### config.mk
export PLATFORM = asap7
export DESIGN_NAME = mips_cpu_harvard_run_monitor
export DESIGN_NICKNAME = d
export VERILOG_FILES = /design/src/rtl/mips_cpu_harvard_run_monitor.sv
export SDC_FILE = /design/constraint.sdc
export NUM_CORES = 1
export LEC_CHECK = 0
export ABC_CLOCK_PERIOD_IN_PS = 1040
export BUFFER_PORTS_ARGS = -buffer_cell BUFx4_ASAP7_75t_R
export CAP_MARGIN = 20
export CORE_ASPECT_RATIO = 0.7
export CORE_MARGIN = 1.2
export CORE_UTILIZATION = 60
export CORNER = BC
export CTS_BUF_LIST = BUFx4_ASAP7_75t_R
export CTS_CLUSTER_DIAMETER = 40
export CTS_CLUSTER_SIZE = 8
export DETAILED_ROUTE_END_ITERATION = 8
export GPL_ROUTABILITY_DRIVEN = 0
export PLACE_DENSITY = 0.93
export SETUP_SLACK_MARGIN = 40.0
export SYNTH_ARGS = -nofsm -noshare
export SYNTH_HDL_FRONTEND = slang
export SYNTH_SLANG_ARGS = --single-unit
export TNS_END_PERCENT = 10
### constraint.sdc
# times in ps, capacitances in fF
create_clock -name clk -period 1040 [get_ports clk]
set_input_delay 156 -clock clk [delete_from_list [all_inputs] [get_ports clk]]
set_output_delay 156 -clock clk [all_outputs]
set_load 1 [all_outputs]
### src/rtl/mips_cpu_harvard_run_monitor.sv
// -----------------------------------------------------------------------------
// mips_cpu_harvard_run_monitor
//   Watches a mips_cpu_harvard run from reset release to halt. It times the
//   run, counts data-bus reads and writes, latches the final $v0 value, and
//   flags three failures: start-up failure, timeout and read/write conflict.
//   FPGA and simulation builds both take their pass/fail result from here.
//
//   state | meaning
//   ------+---------------------------------------------------------------
//   0 WAIT_START | reset released, waiting up to START_LIMIT edges for active
//   1 RUNNING    | CPU active, bus strobes counted, timeout armed
//   2 DRAIN      | one settle cycle for CPU writeback before result capture
//   3 DONE       | clean halt, result valid, everything frozen until clear
//   4 FAIL       | nostart or timeout, everything frozen until clear
//
// Ports
//   clk             in   system clock, rising edge
//   reset           in   async active-high reset (shared with the CPU)
//   active          in   CPU active flag
//   register_v0     in   CPU $v0 value
//   data_read       in   CPU data-bus read strobe
//   data_write      in   CPU data-bus write strobe
//   clear           in   synchronous re-arm, honoured only in DONE/FAIL
//   state           out  current state (encoding as in the table above)
//   cycle_count     out  cycles spent in WAIT_START+RUNNING+DRAIN
//   rd_count        out  RUNNING cycles with data_read high
//   wr_count        out  RUNNING cycles with data_write high
//   result          out  register_v0 captured on the DRAIN exit edge
//   done            out  high while in DONE
//   err_nostart     out  sticky, active never rose in time
//   err_timeout     out  sticky, run exceeded TIMEOUT_CYCLES
//   err_rw_conflict out  sticky, read and write strobes high together
// -----------------------------------------------------------------------------
module mips_cpu_harvard_run_monitor #(
  parameter int TIMEOUT_CYCLES = 100,
  parameter int START_LIMIT    = 2
) (
  input  logic        clk,
  input  logic        reset,
  input  logic        active,
  input  logic [31:0] register_v0,
  input  logic        data_read,
  input  logic        data_write,
  input  logic        clear,
  output logic [2:0]  state,
  output logic [31:0] cycle_count,
  output logic [31:0] rd_count,
  output logic [31:0] wr_count,
  output logic [31:0] result,
  output logic        done,
  output logic        err_nostart,
  output logic        err_timeout,
  output logic        err_rw_conflict
);

  typedef enum logic [2:0] {
    S_WAIT  = 3'd0,
    S_RUN   = 3'd1,
    S_DRAIN = 3'd2,
    S_DONE  = 3'd3,
    S_FAIL  = 3'd4
  } state_t;

  localparam logic [31:0] START_LAST = 32'(START_LIMIT - 1);
  localparam logic [31:0] TO_LAST    = 32'(TIMEOUT_CYCLES - 1);

  state_t      r_state;
  state_t      w_next;
  logic [31:0] r_cycle_count;
  logic [31:0] r_rd_count;
  logic [31:0] r_wr_count;
  logic [31:0] r_run_idx;
  logic [31:0] r_result;
  logic        r_done;
  logic        r_err_nostart;
  logic        r_err_timeout;
  logic        r_err_rw_conflict;

  logic w_start_expired;
  logic w_run_expired;
  logic w_count_cycle;
  logic w_in_run;
  logic w_rearm;
  logic w_set_nostart;
  logic w_set_timeout;
  logic w_set_conflict;
  logic w_latch_result;

  // Counters stick at all-ones instead of wrapping back to zero.
  function automatic logic [31:0] sat_inc(input logic [31:0] v, input logic en);
    return (en && (v != 32'hFFFF_FFFF)) ? v + 32'd1 : v;
  endfunction

  assign w_start_expired = (r_cycle_count == START_LAST);
  assign w_run_expired   = (r_run_idx == TO_LAST);

  // State register
  always_ff @(posedge clk or posedge reset) begin
    if (reset) r_state <= S_WAIT;
    else       r_state <= w_next;
  end

  // Next-state logic. Halt is checked before timeout so it wins on a shared edge.
  always_comb begin
    w_next = r_state;
    case (r_state)
      S_WAIT: begin
        if (active)               w_next = S_RUN;
        else if (w_start_expired) w_next = S_FAIL;
      end
      S_RUN: begin
        if (!active)            w_next = S_DRAIN;
        else if (w_run_expired) w_next = S_FAIL;
      end
      S_DRAIN:        w_next = S_DONE;
      S_DONE, S_FAIL: if (clear) w_next = S_WAIT;
      default:        w_next = S_WAIT;
    endcase
  end

  // Per-state control strobes for the datapath registers
  always_comb begin
    w_count_cycle  = 1'b0;
    w_in_run       = 1'b0;
    w_rearm        = 1'b0;
    w_set_nostart  = 1'b0;
    w_set_timeout  = 1'b0;
    w_set_conflict = 1'b0;
    w_latch_result = 1'b0;
    case (r_state)
      S_WAIT: begin
        w_count_cycle = 1'b1;
        w_set_nostart = !active && w_start_expired;
      end
      S_RUN: begin
        w_count_cycle  = 1'b1;
        w_in_run       = 1'b1;
        w_set_timeout  = active && w_run_expired;
        w_set_conflict = data_read && data_write;
      end
      S_DRAIN: begin
        w_count_cycle  = 1'b1;
        w_latch_result = 1'b1;
      end
      S_DONE, S_FAIL: w_rearm = clear;
      default: ;
    endcase
  end

  // Datapath registers
  always_ff @(posedge clk or posedge reset) begin
    if (reset) begin
      r_cycle_count     <= '0;
      r_rd_count        <= '0;
      r_wr_count        <= '0;
      r_run_idx         <= '0;
      r_result          <= '0;
      r_done            <= 1'b0;
      r_err_nostart     <= 1'b0;
      r_err_timeout     <= 1'b0;
      r_err_rw_conflict <= 1'b0;
    end else if (w_rearm) begin
      r_cycle_count     <= '0;
      r_rd_count        <= '0;
      r_wr_count        <= '0;
      r_run_idx         <= '0;
      r_result          <= '0;
      r_done            <= 1'b0;
      r_err_nostart     <= 1'b0;
      r_err_timeout     <= 1'b0;
      r_err_rw_conflict <= 1'b0;
    end else begin
      r_cycle_count <= sat_inc(r_cycle_count, w_count_cycle);
      r_rd_count    <= sat_inc(r_rd_count, w_in_run && data_read);
      r_wr_count    <= sat_inc(r_wr_count, w_in_run && data_write);
      // Held at zero while waiting so it is clear on RUNNING entry.
      if (r_state == S_WAIT) r_run_idx <= '0;
      else                   r_run_idx <= sat_inc(r_run_idx, w_in_run);
      if (w_latch_result) r_result <= register_v0;
      r_done            <= (w_next == S_DONE);
      r_err_nostart     <= r_err_nostart | w_set_nostart;
      r_err_timeout     <= r_err_timeout | w_set_timeout;
      r_err_rw_conflict <= r_err_rw_conflict | w_set_conflict;
    end
  end

  assign state           = r_state;
  assign cycle_count     = r_cycle_count;
  assign rd_count        = r_rd_count;
  assign wr_count        = r_wr_count;
  assign result          = r_result;
  assign done            = r_done;
  assign err_nostart     = r_err_nostart;
  assign err_timeout     = r_err_timeout;
  assign err_rw_conflict = r_err_rw_conflict;

endmodule

==> flow_summary.json, run 1 <==
{
  "insertion_delay_ps": 60,
  "ys_ff_latch": 167,
  "portBuffers": 172,
  "num_vias": 10180,
  "drc": 0,
  "ys_seq_area_share_pct": 47.6,
  "num_rows": 45,
  "fp.dieH_um": 14.9,
  "dp_slack_ps": 626,
  "drtAntennaViolNets": 0,
  "hold_viol": 0,
  "hp-class": "reg -> reg",
  "cts_sinks": 167,
  "area_delta_synth_final_pct": 21.6,
  "drv_cap": 0,
  "pin_count": 173,
  "grt_remaining_overflow": 0,
  "path_cells": "BUFx4 -> OAI21x1 -> BUFx3 -> OA211x2 -> AO21x1",
  "worstPathRequired_ps": 1093,
  "cp-start-kind": "primary input",
  "yosysUniqueCellTypes": 33,
  "firstDrtPassIters": 4,
  "die_w_um": 20.2,
  "cts.path.max_buffers": 2,
  "dieArea_um2": 300,
  "n_antenna_cell": 0,
  "p_leak_nw": 79.4,
  "worstSetupEndpointType": "flop",
  "arrival_ps": 428,
  "routedWlPerCell_um": 2.17,
  "tightest_slew_ps": 230,
  "routed_wl_um": 2920,
  "status": "complete, no violations",
  "cpPeakStageDelay_ps": 67,
  "numCtsBuffers": 17,
  "cp_slowest_cell": "OAI21x1",
  "drv_slew": 0,
  "whs_ps": 40.9,
  "rsz0062_at_grt": "false",
  "layout_setup_ws_ps": 665,
  "fmax_ghz": 2.67,
  "initial_core_util_pct": 61.9,
  "utilization_pct": 75.2,
  "critical_path.max_fanout": 75,
  "syn-mean-instance-area_um2": 0.143,
  "core-area_um2": 215,
  "cts_setup_buffers": 0,
  "worst_clock_skew_ps": 6.42,
  "post_cts_resized": 0,
  "cp_num_buf_inv": 2,
  "setup_viol": 0,
  "power_density_nw_per_um2": 4940,
  "vias_per_cell": 7.57,
  "fin_setup_tns_ps": 0,
  "design_area_um2": 162,
  "place_area_um2": 157,
  "max_slew_margin_pct": 28.2,
  "ys_warn_count": 1,
  "period_needed_ps": 375,
  "drtIter0Drc": 410,
  "drive_gt1_share_pct": 31.2,
  "path_clk_slew_ps": 25,
  "crit_family": "compound AO/OA/AOI/OAI gates",
  "syn_inst": 930,
  "grt_pass1_wl_um": 4600,
  "hpwl_um": 2120,
  "syn_area_um2": 133,
  "finalNetCount": 1279,
  "grt_use_total_pct": 11.5,
  "grt_max_degree": 114,
  "h-tree-depth": 4,
  "cts_tree": "done",
  "hold_buffers": 0,
  "grt_pass1_vias": 8972,
  "post-route-period-util_pct": 36.1,
  "clock-root-buffer": "BUFx4",
  "peakVddDrop_uv": 2310,
  "crit_type": "in -> reg"
}
[stage by stage]
stage	std cells	total power (W)
6_report	1344	0.000799
5_1_grt	1344	0.000825
4_1_cts	1344	0.000798
3_5_place_dp	1312	0.000647
3_3_place_gp	1312	0.000639
2_1_floorplan	1096	0.000542
[flip-flops by register name, summed over array words and instances, names as in the netlist]
register / flops
state: 3
err_rw_conflict: 1
result: 32
err_nostart: 1
wr_count: 32
rd_count: 32
err_timeout: 1
cycle_count: 32
r_run_idx: 32
done: 1
[layout make-up]
cell class              instances  area (um^2)
clock buffers                  17         1.74
multi-input cells             561         59.4
fillers                       979         53.3
clock inverters                15         3.03
tie cells                     167         7.30
repair buffers                174         17.8
flip-flops and latches        167         63.3
inverters                     153         6.72
well taps                      90         2.62
[worst register-to-register path: cells and delay by family (launching register included)]
| family | cells | stage delay [ps] |
|---|---|---|
| compound gates | 3 | 186 |
| simple gates | 2 | 51 |
| buf+inv | 1 | 65 |
| flops | 1 | 67 |
[placed cells by master (no fill, tap or decap), types with 47 or more instances in the layout]
cell         count
OR3x1           53
BUFx4          189
AND3x1          47
TIEHIx1        167
INVx1          152
AND2x2          51
OA211x2         54
OR4x1           52
DFFASRHQNx1    167
NAND2x1         58
[path summary, 6_finish.rpt]
| check | start | endpoint | slack (ps) | depth (start not counted) |
|---|---|---|---|---|
| min in group asynchronous | reset | rd_count[1] | 118 | 2 |
| max reg2reg | state[0] | wr_count[13] | 669 | 6 |
| max | clear | wr_count[13] | 665 | 5 |
| max in group asynchronous | reset | result[20] | 805 | 3 |
| min reg2reg | wr_count[30] | wr_count[31] | 41 | 1 |
| min | wr_count[30] | wr_count[31] | 41 | 1 |
[kinds of logic (layout without fill, tap and decap cells)]
| family | count (synthesis) | in the layout | share of synthesized area, % |
|---|---|---|---|
| AO/OA/AOI/OAI | 150 | 150 | 12.8 |
| XOR/XNOR | 45 | 45 | 5.43 |
| buffers and inverters | 201 | 359 | 7.83 |
| flip-flops | 167 | 167 | 47.6 |
| other | 1 | 167 | 0.0329 |
| AND/OR/NAND/NOR | 366 | 366 | 26.4 |
[routing by layer]
metal	GRT usage (%)	wire length [um]	share of wire [%]
M6	0	0	0
M3	20.9	1340	46
M2	29.9	997	34
M7	0	0	0
M5	2.25	60	2.1
M4	4.00	512	18
[Yosys cell counts (all sizes together)]
cell type / number / area [um^2]
DFFASRHQN: 167 / 63.3
INV: 153 / 6.69
NAND2: 58 / 5.07
OA211: 54 / 6.30
OR3: 54 / 4.72
OR4: 52 / 5.31
AND2: 51 / 4.46
AND3: 48 / 4.21
BUF: 48 / 3.73
OAI21: 42 / 4.90
XNOR2: 35 / 5.63
OR5: 26 / 3.03
AO21: 24 / 2.10
OR2: 20 / 1.75
NOR2: 19 / 1.66
AND4: 15 / 1.53
NOR3: 12 / 1.92
OA21: 12 / 1.22
AOI21: 10 / 1.17
XOR2: 10 / 1.60
AND5: 8 / 0.933
AOI211: 4 / 0.700
NAND3: 3 / 0.481
AO31: 1 / 0.233
AO32: 1 / 0.117
AOI22: 1 / 0.146
OAI22: 1 / 0.146
TIEHI: 1 / 0.0437
[report_power, final]
part	total [W]	switching (W)	internal, W
sequential	0.000295	0.0000549	0.000240
combinational	0.000349	0.000164	0.000186
clock	0.000155	0.000103	0.0000519
Note: power is estimated with default switching activity, not from simulation.
==> run 2, diff against run 1 <==
- ABC_CLOCK_PERIOD_IN_PS: 1040 -> 390
- CORE_UTILIZATION: 60 -> 59
- PLACE_DENSITY: 0.93 -> 0.92
- clock period: 1040 -> 390 ps (I/O delays scaled with it)
==> run 2 against run 1 <==
Global-route usage shrank 0.62 points; combinational power grew to 2.7 times the previous value; first-iteration DRC count grew 2.2%; worst hold slack lost 19 ps; power grew to 2.6 times the previous value; sequential share of layout area grew 0.057 points; die area grew 1.5%; non-clock buffer count grew 4; design area shrank 0.14%; sequential power grew to 2.6 times the previous value; setup slack lost 600 ps; critical endpoint is now cycle_count[30]; largest cell class unchanged.
==> flow_summary.json, run 2 (synthesis results as in run 1) <==
{
  "vias_per_cell": 7.45,
  "numCtsBuffers": 17,
  "grt_remaining_overflow": 0,
  "path_clk_slew_ps": 23,
  "cts_tree": "done",
  "drc": 0,
  "drv_cap": 0,
  "dieArea_um2": 305,
  "hpwl_um": 2070,
  "grt_max_degree": 70,
  "worst_clock_skew_ps": 5.56,
  "initial_core_util_pct": 61.3,
  "hold_buffers": 0,
  "setup_viol": 0,
  "grt_pass1_wl_um": 4400,
  "cts_sinks": 167,
  "power_density_nw_per_um2": 13000,
  "final_common_cell": "BUFx4",
  "layout_common_cells": "BUFx4 (189), DFFASRHQNx1 (167), TIEHIx1 (167), INVx1 (152), NAND2x1 (58)",
  "drtAntennaViolNets": 0,
  "core-area_um2": 217,
  "routed_wl_um": 2780,
  "rsz0062_at_grt": "false",
  "finalNetCount": 1283,
  "cts.path.max_buffers": 2,
  "r2r_cells": 6,
  "die_w_um": 20.4,
  "tightest_slew_ps": 169,
  "r2r_end": "cycle_count[30]",
  "max_slew_margin_pct": 47.2,
  "cts_setup_buffers": 0,
  "crit_type": "reg -> reg",
  "startpoint": "cycle_count[15]",
  "grt_pass1_vias": 8775,
  "portBuffers": 172,
  "insertion_delay_ps": 59,
  "hold_path_end": "result[4]",
  "post_cts_resized": 0,
  "fp.dieH_um": 15.0,
  "fin_setup_tns_ps": 0,
  "fmax_ghz": 3.07,
  "h-tree-depth": 4,
  "hp-class": "in -> reg",
  "num_rows": 45,
  "status": "complete, no violations",
  "crit-reg2reg-launch": "cycle_count[15]",
  "worstPathRequired_ps": 433,
  "drtIter0Drc": 419,
  "grt_use_total_pct": 10.9,
  "hold_viol": 0,
  "cp-start-kind": "flop",
  "worstSetupEndpointType": "flop",
  "r2r_slack_ps": 64,
  "peakVddDrop_uv": 4950,
  "critical_path.max_fanout": 15,
  "drv_slew": 0,
  "drive_gt1_share_pct": 31.4,
  "clock-root-buffer": "BUFx4",
  "n_antenna_cell": 0,
  "wl_m3_um": 1260,
  "num_vias": 10039,
  "routedWlPerCell_um": 2.06,
  "arrival_ps": 369,
  "period_needed_ps": 326,
  "wl_m4_um": 477,
  "pin_count": 173,
  "holdPathStages": 2,
  "hold_path_startpoint": "register_v0[4]",
  "wl_m2_um": 982,
  "post-route-period-util_pct": 83.5,
  "area_delta_synth_final_pct": 21.4,
  "p_leak_nw": 79.9,
  "whs_ps": 22.4,
  "firstDrtPassIters": 4
}
-- run 2: changes by cell type in the layout (fill, tap and decap cells not counted) --
cell / before / now
CKINVDCx6p67: 3 / 1
INVx2: 0 / 2
BUFx6f: 1 / 4
BUFx3: 1 / 2
INVx3: 4 / 2
CKINVDCx8: 1 / 0
INVx5: 3 / 5
INVx4: 2 / 3
-- run 2: layer usage --
| metal | up-vias | track usage (%) | share of wire (%) |
|---|---|---|---|
| M7 | - | 0 | 0 |
| M6 | 0 | 0 | 0 |
| M5 | 2 | 1.98 | 2.1 |
| M4 | 89 | 4.21 | 17 |
| M3 | 895 | 19.5 | 45 |
| M2 | 5427 | 28.5 | 35 |
| M1 | 3626 | - | - |
-- run 2: final cells by class --
class / count / area [um^2]
multi-input combinational: 561 / 59.4
fill: 1036 / 55.5
inverter: 153 / 6.72
timing repair buffer: 178 / 18.3
tie: 167 / 7.30
sequential: 167 / 63.3
tap: 90 / 2.62
clock inverter: 15 / 2.27
clock buffer: 17 / 1.74
-- run 2: how the worst max path moves through the flow --
stage	slack, ps	endpoint
floorplan	115	r_run_idx[29]
global placement	77	cycle_count[30]
detailed placement	74	cycle_count[30]
CTS	68	cycle_count[30]
global route	58	cycle_count[30]
finish	64	cycle_count[30]
-- run 2: where the power goes --
part	leakage (nW)	total (W)	internal [W]	switching [W]
registers	17.5	0.000778	0.000640	0.000138
logic	60.0	0.000930	0.000490	0.000440
clock network	2.41	0.000393	0.000133	0.000260
total	79.9	0.00210	0.00126	0.000838
-- run 2: stage by stage --
| step | area, um^2 | utilization, % | setup slack (ps) | instances | total power, W |
|---|---|---|---|---|---|
| final | 162 | 74.4 | 64.4 | 1348 | 0.00210 |
| after global routing | 162 | 74.4 | 58.3 | 1348 | 0.00217 |
| after CTS | 162 | 74.4 | 67.7 | 1348 | 0.00210 |
| after detailed placement | 158 | 72.6 | 73.6 | 1316 | 0.00172 |
| after global placement | 158 | 72.6 | 77.1 | 1316 | 0.00171 |
| after floorplan | 140 | - | 115 | 1096 | 0.00144 |
-- run 2: worst max-delay path, cell delays in order (launching register included) --
cell and delay [ps]:
DFFASRHQNx1 63, OR4x1 46, OR4x1 37, OR4x1 53, OAI21x1 55, OR5x1 35, AND3x1 20
